### src/rtl/if_hart_sched_if.sv
// Hart-control, redirect and fetch-request signals between the ID/EX stages and the IF hart scheduler.
// The master side drives commands and stall; the slave (scheduler) drives fetch requests and hart status.
interface if_hart_sched_if #(
    parameter int HART_NUM  = 4,
    parameter int HART_ID_W = 2,
    parameter int WORD_W    = 32
) ();
    logic                 stall;
    logic                 hkill;
    logic                 hstart;
    logic                 hidle;
    logic [HART_ID_W-1:0] set_hid;
    logic [HART_ID_W-1:0] hs_id;
    logic [WORD_W-1:0]    hs_pc;
    logic                 redir_en;
    logic [HART_ID_W-1:0] redir_hid;
    logic [WORD_W-1:0]    redir_pc;
    logic                 fetch_en;
    logic [HART_ID_W-1:0] fetch_hid;
    logic [WORD_W-1:0]    fetch_pc;
    logic [HART_NUM-1:0]  hart_active;

    modport master (
        output stall, hkill, hstart, hidle, set_hid, hs_id, hs_pc,
        output redir_en, redir_hid, redir_pc,
        input  fetch_en, fetch_hid, fetch_pc, hart_active
    );

    modport slave (
        input  stall, hkill, hstart, hidle, set_hid, hs_id, hs_pc,
        input  redir_en, redir_hid, redir_pc,
        output fetch_en, fetch_hid, fetch_pc, hart_active
    );
endinterface

### src/rtl/if_hart_sched.sv
// IF-stage hart scheduler: per-hart ACTIVE/IDLE state and PC, hart commands, EX redirects,
// and a round-robin pick of one active hart per cycle issued as a registered fetch request.
module if_hart_sched #(
    parameter int              HART_NUM  = 4,
    parameter int              HART_ID_W = 2,
    parameter int              WORD_W    = 32,
    parameter logic [WORD_W-1:0] RESET_PC = '0
) (
    input  logic           clk,
    input  logic           reset,
    if_hart_sched_if.slave hs
);
    typedef enum logic {IDLE = 1'b0, ACTIVE = 1'b1} hart_state_e;

    hart_state_e          state_q [HART_NUM];
    hart_state_e          state_d [HART_NUM];
    logic [WORD_W-1:0]    pc_q    [HART_NUM];
    logic [WORD_W-1:0]    pc_d    [HART_NUM];
    logic [HART_ID_W-1:0] rr_ptr_q, rr_ptr_d;
    logic                 fetch_en_q, fetch_en_d;
    logic [HART_ID_W-1:0] fetch_hid_q, fetch_hid_d;
    logic [WORD_W-1:0]    fetch_pc_q, fetch_pc_d;
    logic [HART_NUM-1:0]  hart_active_q, hart_active_d;

    logic [HART_NUM-1:0]  eligible;
    logic [HART_ID_W-1:0] sel, idx;
    logic                 found, issue;

    function automatic logic [WORD_W-1:0] pc_inc(input logic [WORD_W-1:0] pc);
        return pc + WORD_W'(4);
    endfunction

    // Harts being killed or idled this cycle must not be fetched from.
    always_comb begin
        eligible = '0;
        found    = 1'b0;
        sel      = rr_ptr_q;
        idx      = rr_ptr_q;
        for (int i = 0; i < HART_NUM; i++) begin
            eligible[i] = (state_q[i] == ACTIVE)
                        && !(hs.hkill && (hs.hs_id == HART_ID_W'(i)))
                        && !(hs.hidle && (hs.set_hid == HART_ID_W'(i)));
        end
        for (int k = 1; k <= HART_NUM; k++) begin
            idx = rr_ptr_q + HART_ID_W'(k);
            if (!found && eligible[idx]) begin
                found = 1'b1;
                sel   = idx;
            end
        end
        issue = found && !hs.stall;
    end

    // Later assignments win: increment < hidle < hstart < redirect < hkill.
    always_comb begin
        hart_active_d = '0;
        for (int i = 0; i < HART_NUM; i++) begin
            state_d[i] = state_q[i];
            pc_d[i]    = pc_q[i];
            if (issue && (sel == HART_ID_W'(i)))
                pc_d[i] = pc_inc(pc_q[i]);
            if (hs.hidle && (hs.set_hid == HART_ID_W'(i)))
                state_d[i] = IDLE;
            if (hs.hstart && (hs.hs_id == HART_ID_W'(i))) begin
                state_d[i] = ACTIVE;
                pc_d[i]    = hs.hs_pc;
            end
            if (hs.redir_en && (hs.redir_hid == HART_ID_W'(i)))
                pc_d[i] = hs.redir_pc;
            if (hs.hkill && (hs.hs_id == HART_ID_W'(i))) begin
                state_d[i] = IDLE;
                pc_d[i]    = '0;
            end
            hart_active_d[i] = (state_d[i] == ACTIVE);
        end
    end

    always_comb begin
        fetch_en_d  = fetch_en_q;
        fetch_hid_d = fetch_hid_q;
        fetch_pc_d  = fetch_pc_q;
        rr_ptr_d    = rr_ptr_q;
        if (!hs.stall) begin
            fetch_en_d = found;
            if (found) begin
                fetch_hid_d = sel;
                fetch_pc_d  = pc_q[sel];
                rr_ptr_d    = sel;
            end
        end
    end

    always_ff @(posedge clk) begin
        if (!reset) begin
            for (int i = 0; i < HART_NUM; i++) begin
                state_q[i] <= (i == 0) ? ACTIVE : IDLE;
                pc_q[i]    <= (i == 0) ? RESET_PC : '0;
            end
            rr_ptr_q      <= HART_ID_W'(HART_NUM - 1);
            fetch_en_q    <= 1'b0;
            fetch_hid_q   <= '0;
            fetch_pc_q    <= '0;
            hart_active_q <= HART_NUM'(1);
        end else begin
            for (int i = 0; i < HART_NUM; i++) begin
                state_q[i] <= state_d[i];
                pc_q[i]    <= pc_d[i];
            end
            rr_ptr_q      <= rr_ptr_d;
            fetch_en_q    <= fetch_en_d;
            fetch_hid_q   <= fetch_hid_d;
            fetch_pc_q    <= fetch_pc_d;
            hart_active_q <= hart_active_d;
        end
    end

    assign hs.fetch_en    = fetch_en_q;
    assign hs.fetch_hid   = fetch_hid_q;
    assign hs.fetch_pc    = fetch_pc_q;
    assign hs.hart_active = hart_active_q;
endmodule

### src/flat_wrapper.sv
// flat-port wrapper written by rule: the top's interface ports become plain ports
module if_hart_sched_flat 
#(
    parameter int              HART_NUM  = 4,
    parameter int              HART_ID_W = 2,
    parameter int              WORD_W    = 32,
    parameter logic [WORD_W-1:0] RESET_PC = '0
)
  (clk, reset, hs_stall, hs_hkill, hs_hstart, hs_hidle, hs_set_hid, hs_hs_id, hs_hs_pc, hs_redir_en, hs_redir_hid, hs_redir_pc, hs_fetch_en, hs_fetch_hid, hs_fetch_pc, hs_hart_active);
  if_hart_sched_if #(.HART_NUM(HART_NUM), .HART_ID_W(HART_ID_W), .WORD_W(WORD_W)) hs_i ();
  input  logic clk;
  input  logic reset;
  input wire logic [$bits(hs_i.stall)-1:0] hs_stall;
  input wire logic [$bits(hs_i.hkill)-1:0] hs_hkill;
  input wire logic [$bits(hs_i.hstart)-1:0] hs_hstart;
  input wire logic [$bits(hs_i.hidle)-1:0] hs_hidle;
  input wire logic [$bits(hs_i.set_hid)-1:0] hs_set_hid;
  input wire logic [$bits(hs_i.hs_id)-1:0] hs_hs_id;
  input wire logic [$bits(hs_i.hs_pc)-1:0] hs_hs_pc;
  input wire logic [$bits(hs_i.redir_en)-1:0] hs_redir_en;
  input wire logic [$bits(hs_i.redir_hid)-1:0] hs_redir_hid;
  input wire logic [$bits(hs_i.redir_pc)-1:0] hs_redir_pc;
  output wire logic [$bits(hs_i.fetch_en)-1:0] hs_fetch_en;
  output wire logic [$bits(hs_i.fetch_hid)-1:0] hs_fetch_hid;
  output wire logic [$bits(hs_i.fetch_pc)-1:0] hs_fetch_pc;
  output wire logic [$bits(hs_i.hart_active)-1:0] hs_hart_active;
  assign hs_i.stall = hs_stall;
  assign hs_i.hkill = hs_hkill;
  assign hs_i.hstart = hs_hstart;
  assign hs_i.hidle = hs_hidle;
  assign hs_i.set_hid = hs_set_hid;
  assign hs_i.hs_id = hs_hs_id;
  assign hs_i.hs_pc = hs_hs_pc;
  assign hs_i.redir_en = hs_redir_en;
  assign hs_i.redir_hid = hs_redir_hid;
  assign hs_i.redir_pc = hs_redir_pc;
  assign hs_fetch_en = hs_i.fetch_en;
  assign hs_fetch_hid = hs_i.fetch_hid;
  assign hs_fetch_pc = hs_i.fetch_pc;
  assign hs_hart_active = hs_i.hart_active;
  if_hart_sched #(.HART_NUM(HART_NUM), .HART_ID_W(HART_ID_W), .WORD_W(WORD_W), .RESET_PC(RESET_PC)) u_core (.clk(clk), .reset(reset), .hs(hs_i));
endmodule
### config.mk
export PLATFORM = ihp-sg13g2
export DESIGN_NAME = if_hart_sched_flat
export DESIGN_NICKNAME = d
export VERILOG_FILES = /design/src/rtl/if_hart_sched_if.sv /design/src/rtl/if_hart_sched.sv /design/src/flat_wrapper.sv
export SDC_FILE = /design/constraint.sdc
export NUM_CORES = 1
export LEC_CHECK = 0
export BUFFER_PORTS_ARGS = -buffer_cell sg13g2_buf_2
export CORE_MARGIN = 22
export CORE_UTILIZATION = 60
export CTS_BUF_LIST = sg13g2_buf_2 sg13g2_buf_4 sg13g2_buf_8
export DETAILED_ROUTE_END_ITERATION = 16
export PLACE_DENSITY = 0.83
export REMOVE_ABC_BUFFERS = 1
export SYNTH_ARGS = -nofsm -noshare
export SYNTH_HDL_FRONTEND = slang
export SYNTH_SLANG_ARGS = --single-unit
### constraint.sdc
create_clock -name clk -period 2.95 [get_ports clk]
set_input_delay 0 -clock clk [delete_from_list [all_inputs] [get_ports clk]]
set_output_delay 0 -clock clk [all_outputs]
set_load 0.02 [all_outputs]
=== Word-level counts from Yosys, hierarchy flattened ===
Memories as Yosys holds them, arrays and structs flattened. A register that Yosys moved wholly into a read port is not among the register bits.
Index checks and enable logic that the tools add are counted.

* Bits in registers: 9
* Bits in latches: 0
* Memory bits (writable): 132
* Bits in read-only memories: 0
* Bits of input ports: 77
* Output and inout bits: 39
* Word-level logic and storage cells: 142
* Memories: 2

* Add/sub/neg operators: 7
* Multiply operators: 0
* Div/mod/pow operators: 0
* Order comparisons: 4
* Equality and inequality tests: 12
* Shift operators: 0
* Multiplexer cells: 54
* Bitwise gates (word level): 9
* Reductions and logical operators: 50

{| class="wikitable"
|+ Memory list
! name !! words !! width !! rd ports !! clocked after memory_dff !! write ports !! RTL line !! text
|-
| u_core.pc_q || 4 || 32 || 5 || 1 || 4 || if_hart_sched.sv:17 || <nowiki>logic [WORD_W-1:0] pc_q [HART_NUM];</nowiki>
|-
| u_core.state_q || 4 || 1 || 4 || 0 || 4 || if_hart_sched.sv:15 || <nowiki>hart_state_e state_q [HART_NUM];</nowiki>
|}

{| class="wikitable"
|+ Operators by type and width
! kind !! count
|-
| $mux W32 || 20
|-
| $add A32 B3 Y32 const B || 4
|-
| $logic_and A1 B1 Y1 || 32
|-
| $mux W1 || 26
|-
| $eq A2 B2 Y1 const B || 8
|-
| $logic_not A1 Y1 || 13
|-
| $lt A2 B3 Y1 const B || 4
|-
| $bmux W1 S2 || 4
|-
| $eq A2 B1 Y1 const B || 4
|-
| $logic_not A2 Y1 || 4
|-
| $mux W2 || 4
|-
| $or A1 B1 Y1 || 8
|-
| $add A2 B2 Y2 const B || 2
|-
| $add A2 B1 Y2 const B || 1
|-
| $reduce_and A2 Y1 || 1
|-
| $not A1 Y1 || 1
|}

=== Longest topological paths before layout ===
Gate-level depths: netlist of run 1.

* Depth after elaboration: 24
* Mapped depth: 14
* Mapped depth without buffers: 7

=== Worst setup path before layout of run 1 ===
OpenSTA, ideal clock, no wires.

* Kind: flip-flop to flip-flop
* From: memory u_core.pc_q[0][5]
* To: memory u_core.pc_q[0][31]
* Setup time: 0.139 ns
* Data arrival time: 1.443 ns
* Data required time: 2.811 ns
* Slack: 1.368 ns
* Stages on the path, launching flop included: 11
* Path buffers: 3
* Clock period less this slack: 1.582 ns
* Cell sequence: dfrbpq_1 -> buf_8 -> nand4_1 -> nor4_2 -> buf_8 -> nand4_1 -> buf_4 -> nor4_2 -> nand2_2 -> a21o_1 -> a221oi_1

{| class="wikitable"
|+ RTL lines
! item !! RTL line
|-
| start, declared || if_hart_sched.sv:17
|}

==> results of run 1 <==
placed cells by master, fill, tap and decap left out:
master	n
dfrbpq_1	172
a221oi_1	151
and3_1	16
and4_1	24
dlygate4sd3_1	53
a22oi_1	73
o21ai_1	138
nand3b_1	10
tiehi	172
nor3_2	4
nand2b_1	19
nand2_2	2
nand4_1	43
xor2_1	23
nor2b_1	4
mux2_1	41
or4_1	5
a21o_1	27
buf_8	49
nor3_1	100
buf_2	116
a21oi_1	165
nor2b_2	1
nor4_1	29
nor4_2	3
or2_1	10
buf_1	188
and2_1	30
nand3_1	59
nor2_1	135
xnor2_1	24
inv_1	74
nand2_1	113
inv_2	1
or3_1	1
worst max-delay path by stage:
stage                                        start               endpoint  slack [ps]  depth (start not counted)
final                                     hs_hkill     u_core.pc_q[2][18]         460                         13
after global routing                      hs_hkill     u_core.pc_q[2][18]         420                         13
after CTS                                 hs_hkill     u_core.pc_q[2][18]         630                         13
after detailed placement               hs_hs_id[1]     u_core.pc_q[0][18]         710                         10
after global placement                 hs_hs_id[1]  u_core.hs.fetch_pc[7]         840                         12
after floorplan           u_core.hs.hart_active[0]     u_core.pc_q[1][16]        -420                          7
flip-flops by register name, indices dropped and copies added, names as in the netlist:
| name | flops |
|---|---|
| u_core.rr_ptr_q | 2 |
| u_core.state_q | 3 |
| u_core.hs.fetch_pc | 32 |
| u_core.pc_q | 128 |
| u_core.hs.hart_active | 4 |
| u_core.hs.fetch_hid | 2 |
| u_core.hs.fetch_en | 1 |
routing by layer:
| layer | global-route usage, % | up-vias |
|---|---|---|
| Metal4 | 2.96 | 72 |
| Metal3 | 21.7 | 1369 |
| Metal5 | 0.0565 | - |
| Metal1 | - | 6968 |
| Metal2 | 36.3 | 7065 |
power by group through the flow:
stage               clock, mW  sequential (mW)  combinational [mW]
floorplan                   0             3.50               0.565
global placement            0             3.51               0.930
detailed placement          0             3.52               0.960
CTS                      1.98             3.49                1.01
global route             2.09             3.51                1.13
finish                   1.99             3.50                1.04
synthesized netlist by cell type (25+ instances only):
cell	instances
buf_2	76
a21oi_1	165
buf_4	25
nand3_1	59
nor2_1	135
a21o_1	27
inv_1	62
and2_1	30
o21ai_1	138
nor3_1	100
nand2_1	113
a22oi_1	73
nand4_1	43
a221oi_1	151
mux2_1	41
dfrbpq_1	172
buf_1	202
nor4_1	29
worst max-delay path: cells and delay by family:
| family | cells | cell delay (ps) |
|---|---|---|
| AO/OA/AOI/OAI | 3 | 670 |
| AND/OR/NAND/NOR | 4 | 410 |
| buffers and inverters | 6 | 1580 |
layout make-up:
class / instances / area [sq um]
multi-input cells: 1250 / 13000
fillers: 2026 / 12900
flip-flops and latches: 172 / 8430
repair buffers: 357 / 3280
tie cells: 172 / 1250
clock buffers: 49 / 1160
inverters: 63 / 345
clock inverters: 12 / 65.3
cell families (layout without fill, tap and decap cells):
kind of cell | Yosys count | count (layout) | synth area share (%)
muxes | 41 | 41 | 3.03
buffers and inverters | 375 | 481 | 12.5
other | 1 | 172 | 0.0296
AOI/OAI and AO/OA | 554 | 554 | 24.8
DFF | 172 | 172 | 34.3
and+or+nand+nor | 608 | 608 | 22.5
xor gates and xnor gates | 47 | 47 | 2.78
stage by stage:
stage	utilization (%)	instance area (sq um)	hold slack (ps)	power [mW]	worst slack (ps)
5_1_grt	68.1	27600	13.0	6.72	423
3_3_place_gp	62.9	25500	212	4.44	840
3_5_place_dp	62.9	25500	214	4.48	715
4_1_cts	68.0	27500	0.136	6.48	630
2_1_floorplan	-	23100	65.4	4.06	-417
6_report	68.1	27600	30.0	6.53	463
what timing repair did:
item	CTS	global route
hold endpoints to repair	92	1
hold buffers	52	1
setup buffers	0	0
==> metrics.yaml, run 1 <==
setup_path:
  critical_path.max_fanout: 8
  critPathKind: "input port to register"
  critPathSlowestCell: "dlygate4sd3_1"
  required_ps: 3140
  rr_worst_depth: 11
  rr_endpoint: "u_core.pc_q[2][18]"
  critPathLaunchType: "input port"
  end_kind: "register"
  crit_chain: "dlygate4sd3_1 -> buf_2 -> nor2b_2 -> a221oi_1 -> buf_1 -> nor2_1 -> a21oi_1 -> buf_1 -> a21o_1 -> buf_1 -> nor2_1 -> nor4_1 -> dlygate4sd3_1"
  r2r-start: "u_core.hs.hart_active[0]"
  worst_ep_arrival_time_ps: 2680
  rrSetupSlack_ps: 580
  crit_top_cell: "buf_1"
  slowest_delay_ps: 410
clocking:
  clkTransAtPathRegs_ps: 30
  cts_root_buf: "buf_8"
  cts.repair.resized: 0
  cts_htree_levels: 5
  cts_tree: "done"
  cts_buffers: 49
  cts_sinks: 172
  clock_path_buffers: 3
  clkLatencyLatePin_ps: 310
pwr:
  p_per_area_mw_per_mm2: 237
  switching_power_mw: 1.55
  cell_internal_pwr_mw: 4.98
  clockPowerShare_pct: 30.5
  leakage_nw: 948
  peakVddDrop_uv: 4770
  combinationalPowerShare_pct: 16.0
  p_sw_share_pct: 23.7
  p_seq_share_pct: 53.5
placement:
  hpwl_mm: 54.8
  gp_congestion: 0.581
  portBuffers: 115
  dp.cells: 1961
cells_and_area:
  drive_gt1_share_pct: 8.48
  areaGrowthSynthToFinish_pct: 12.3
  diodes: 0
  instances_no_fill: 2075
  nets: 2142
worst_hold_path:
  min_from: "hs_hs_pc[6]"
  hold_path.class: "input port to register"
  min_path_cells: 5
  holdPathEnd: "u_core.pc_q[2][6]"
logic_synthesis:
  synth_area_per_cell_sq_um: 13.6
  synth_top_area_share_pct: 34.3
  synthFlopType: "dfrbpq_1"
  synth_warnings: 1
  ys_seq_area_share_pct: 34.3
  synth_area_sq_mm: 0.0245
  synthCells: 1798
  ys_types: 35
  synth_area_leader_cell: "dfrbpq_1"
  ys_ff_latch: 172
  ys_top_cells_by_area: "dfrbpq_1 (34%), a221oi_1 (8.9%), a21oi_1 (6.1%)"
detailed_routing:
  top_layer_used: "Metal5"
  firstDrtPassIters: 5
  routedWlPerCell_microns: 33.7
  route.metal3.wl_mm: 29.1
  routed_wl_mm: 69.9
  metal4_length_mm: 10.3
  drc: 0
  drt_first_iter_violations: 1877
  vias: 15500
  drt-metal2-wl_mm: 30.1
  via_per_inst: 7.46
  drtAntennaViolNets: 0
timing:
  hold_viol_final: 0
  fmax_mhz: 402
  drv_fanout: 1
  fin_crit_sh_pct: 84.3
  finalSetupTns_ps: 0
  report.final.setup_viol: 0
  slew_headroom_pct: 75.5
  drv_slew: 0
  period_minus_slack_ps: 2490
  tightest_slew_ps: 614
  final.setup_skew_ps: 8.21
  rsz0062_at_grt: "false"
die:
  core_sq_mm: 0.0405
  initial_core_util_pct: 60.6
  rows: 53
  taps: 0
  dieArea_sq_mm: 0.0606
  dieHeight_microns: 246
  pin_count: 116
  die_w_microns: 246
grt:
  grt_pass1_wl_mm: 104
  grt_pass1_vias: 14500
  grt_start_max_net_pins: 17
  antenna_found_initial: 0
  grtUsageTotal_pct: 14.8
  gr-total-overflow: 0
status:
  status: "complete, but fails checks"
  violations: "max-fanout violations"
flow_run:
  maxCapViolCount: 0
(Power assumes the default switching activity.)
==> inputs of run 2 (changes only) <==
Settings changed: CORE_UTILIZATION 60 to 57, PLACE_DENSITY 0.83 to 0.82.
Clock period 2.95 ns to 2.23 ns, I/O delays scaled along.
==> metrics.yaml, run 2 (synthesis gave the netlist of run 1 again) <==
pwr:
  leakage_nw: 1050  # +11%
  combinationalPowerShare_pct: 16.3  # +0.3 points
  p_per_area_mw_per_mm2: 311  # +31%
  cell_internal_pwr_mw: 6.61  # +33%
  p_seq_share_pct: 53.5  # about the same
  switching_power_mw: 2.04  # +32%
  p_sw_share_pct: 23.6  # -0.14 points
  peakVddDrop_uv: 7310  # +53%
  clockPowerShare_pct: 30.2  # -0.3 points
cells_and_area:
  regMostFlops: "u_core.pc_q"
  drive_gt1_share_pct: 9.41  # +0.92 points
  layout_commonest_cell: "buf_1"
  areaGrowthSynthToFinish_pct: 13.5
  diodes: 0  # unchanged
  nets: 2172  # +1.4%
  final_cell_mix: "buf_1 (200), dfrbpq_1 (172), tiehi (172), a21oi_1 (164), a221oi_1 (151)"
  fin_area_sq_mm: 0.0278  # +1.0%
  nFillCells: 2158  # +6.5%
  largest_register_ffs: 128  # unchanged
  instances_no_fill: 2105  # +1.4%
timing:
  drv_slew: 0  # unchanged
  setup_ws_ps: 18.3  # -444 ps
  fmax_mhz: 452
  hold_viol_final: 0  # unchanged
  tightest_slew_ps: 520  # -94.3 ps
  finalSetupTns_ps: 0  # unchanged
  slew_headroom_pct: 79.3  # +3.8 points
  period_minus_slack_ps: 2210
  final.setup_skew_ps: 11.7  # +3.46 ps
  drv_fanout: 1  # unchanged
  fin_crit_sh_pct: 99.2
  report.final.setup_viol: 0  # unchanged
  rsz0062_at_grt: "true"
clocking:
  cts_buffers: 49  # unchanged
  clock_path_buffers: 3  # unchanged
  cts_sinks: 172  # unchanged
  cts_tree: "done"
  cts_htree_levels: 5  # unchanged
  clkTransAtPathRegs_ps: 30  # about the same
  cts_root_buf: "buf_8"
  clkLatencyLatePin_ps: 310  # about the same
setup_path:
  critical_path.max_fanout: 8  # unchanged
  rr_worst_depth: 9  # -2
  critPathKind: "register to register"
  path_buf_inv: 3  # -3
  r2r-start: "u_core.state_q[3]"
  rrSetupSlack_ps: 20  # -560 ps
  crit_chain: "nand3_1 -> and2_1 -> a21oi_2 -> buf_2 -> a21o_1 -> buf_1 -> nor2_1 -> nor4_1 -> dlygate4sd3_1"
  slowest_delay_ps: 430  # +20 ps
  required_ps: 2410  # -730 ps
  critPathSlowestCell: "dlygate4sd3_1"
  critPathLaunchType: "register"
  critical_path.top_delay_family: "buffers and inverters"
  end_kind: "register"
  rr_endpoint: "u_core.pc_q[2][18]"
  worst_ep_arrival_time_ps: 2400  # -280 ps
placement:
  portBuffers: 115  # unchanged
  dpl-instance-area_sq_mm: 0.0257  # +1.1%
  dp.cells: 1990  # +1.5%
  gp_congestion: 0.577  # -0.74%
  hpwl_mm: 56.4  # +3.0%
  dp_slack_ps: 211  # -504 ps
detailed_routing:
  drt_first_iter_violations: 1924  # +2.5%
  routedWlPerCell_microns: 33.4  # -0.98%
  drt-metal2-wl_mm: 30.7  # +2.1%
  routed_wl_mm: 70.2  # +0.45%
  route.metal3.wl_mm: 29.7  # +2.1%
  via_per_inst: 7.37  # -1.1%
  drc: 0  # unchanged
  vias: 15500  # +0.29%
  drtAntennaViolNets: 0  # unchanged
  metal4_length_mm: 9.49  # -7.7%
  firstDrtPassIters: 5  # unchanged
die:
  taps: 0  # unchanged
  rows: 54  # +1.9%
  dieArea_sq_mm: 0.0632  # +4.3%
  pin_count: 116  # unchanged
  die_w_microns: 251  # +2.1%
  initial_core_util_pct: 58.0  # -2.6 points
  core_sq_mm: 0.0423  # +4.5%
  dieHeight_microns: 251  # +2.1%
grt:
  grt_pass1_vias: 14300  # -0.80%
  grt_start_max_net_pins: 17  # unchanged
  grt_pass1_wl_mm: 105  # +0.54%
  grtUsageTotal_pct: 14.5  # -0.30 points
  antenna_found_initial: 0  # unchanged
  gr-total-overflow: 0  # unchanged
status:
  violations: "max-fanout violations"
  status: "complete, but fails checks"
flow_run:
  maxCapViolCount: 0  # unchanged
worst_hold_path:
  holdPathEnd: "u_core.pc_q[2][25]"
  min_path_cells: 3  # -2
  hold_path.class: "input port to register"
  min_from: "hs_hs_pc[25]"
-- run 2: area by class of cell --
cell class | count | area, sq um | area share (%)
Clock buffer | 49 | 1160 | 4.15
Clock inverter | 12 | 65.3 | 0.235
Inverter | 63 | 345 | 1.24
Multi-Input combinational cell | 1250 | 13000 | 46.8
Sequential cell | 172 | 8430 | 30.3
Tie cell | 172 | 1250 | 4.48
Timing Repair Buffer | 387 | 3560 | 12.8
-- run 2: through the flow --
stage	hold WS [ps]	total power [mW]	utilization, %
detailed placement	207	5.95	60.8
finish	35.1	8.65	65.8
CTS	3.70	8.58	65.7
global placement	205	5.91	60.8
floorplan	65.4	5.37	-
global route	11.7	8.90	65.8
-- run 2: worst register-to-register path, stage delays in order (launching register included) --
cell and delay (ps):
dfrbpq_1 240, nand3_1 220, and2_1 160, a21oi_2 230
buf_2 200, a21o_1 220, buf_1 160, nor2_1 50
nor4_1 180, dlygate4sd3_1 430
-- run 2: worst max path at each step --
stage | start | endpoint | slack (ps) | cells after the start
after global placement | u_core.state_q[3] | u_core.pc_q[3][13] | 340 | 7
after floorplan | u_core.hs.hart_active[0] | u_core.pc_q[1][16] | -1140 | 7
after detailed placement | u_core.state_q[3] | u_core.pc_q[3][13] | 210 | 7
final | u_core.state_q[3] | u_core.pc_q[2][18] | 20 | 9
after CTS | u_core.state_q[3] | u_core.pc_q[2][18] | 20 | 9
after global routing | u_core.state_q[3] | u_core.pc_q[2][18] | -50 | 9
-- run 2: repair_timing --
action	in CTS	in global routing
resized for setup	0	4
hold endpoints to repair	91	0
endpoints found under the setup margin	0	3
hold buffers	52	0
setup buffers	0	2
-- run 2: power by group through the flow --
stage	Sequential, mW	Combinational [mW]	Clock, mW
after floorplan	4.63	0.748	0
after global placement	4.65	1.27	0
after detailed placement	4.65	1.30	0
after CTS	4.62	1.37	2.60
after global routing	4.64	1.52	2.74
final	4.63	1.41	2.61
-- run 2: routing by layer --
| layer | vias to the layer above | track usage (%) | part of all wire (%) |
|---|---|---|---|
| Metal1 | 7047 | - | - |
| Metal2 | 7045 | 36.2 | 44 |
| Metal3 | 1378 | 21.8 | 42 |
| Metal4 | 49 | 1.69 | 14 |
| Metal5 | - | 0 | 0.41 |
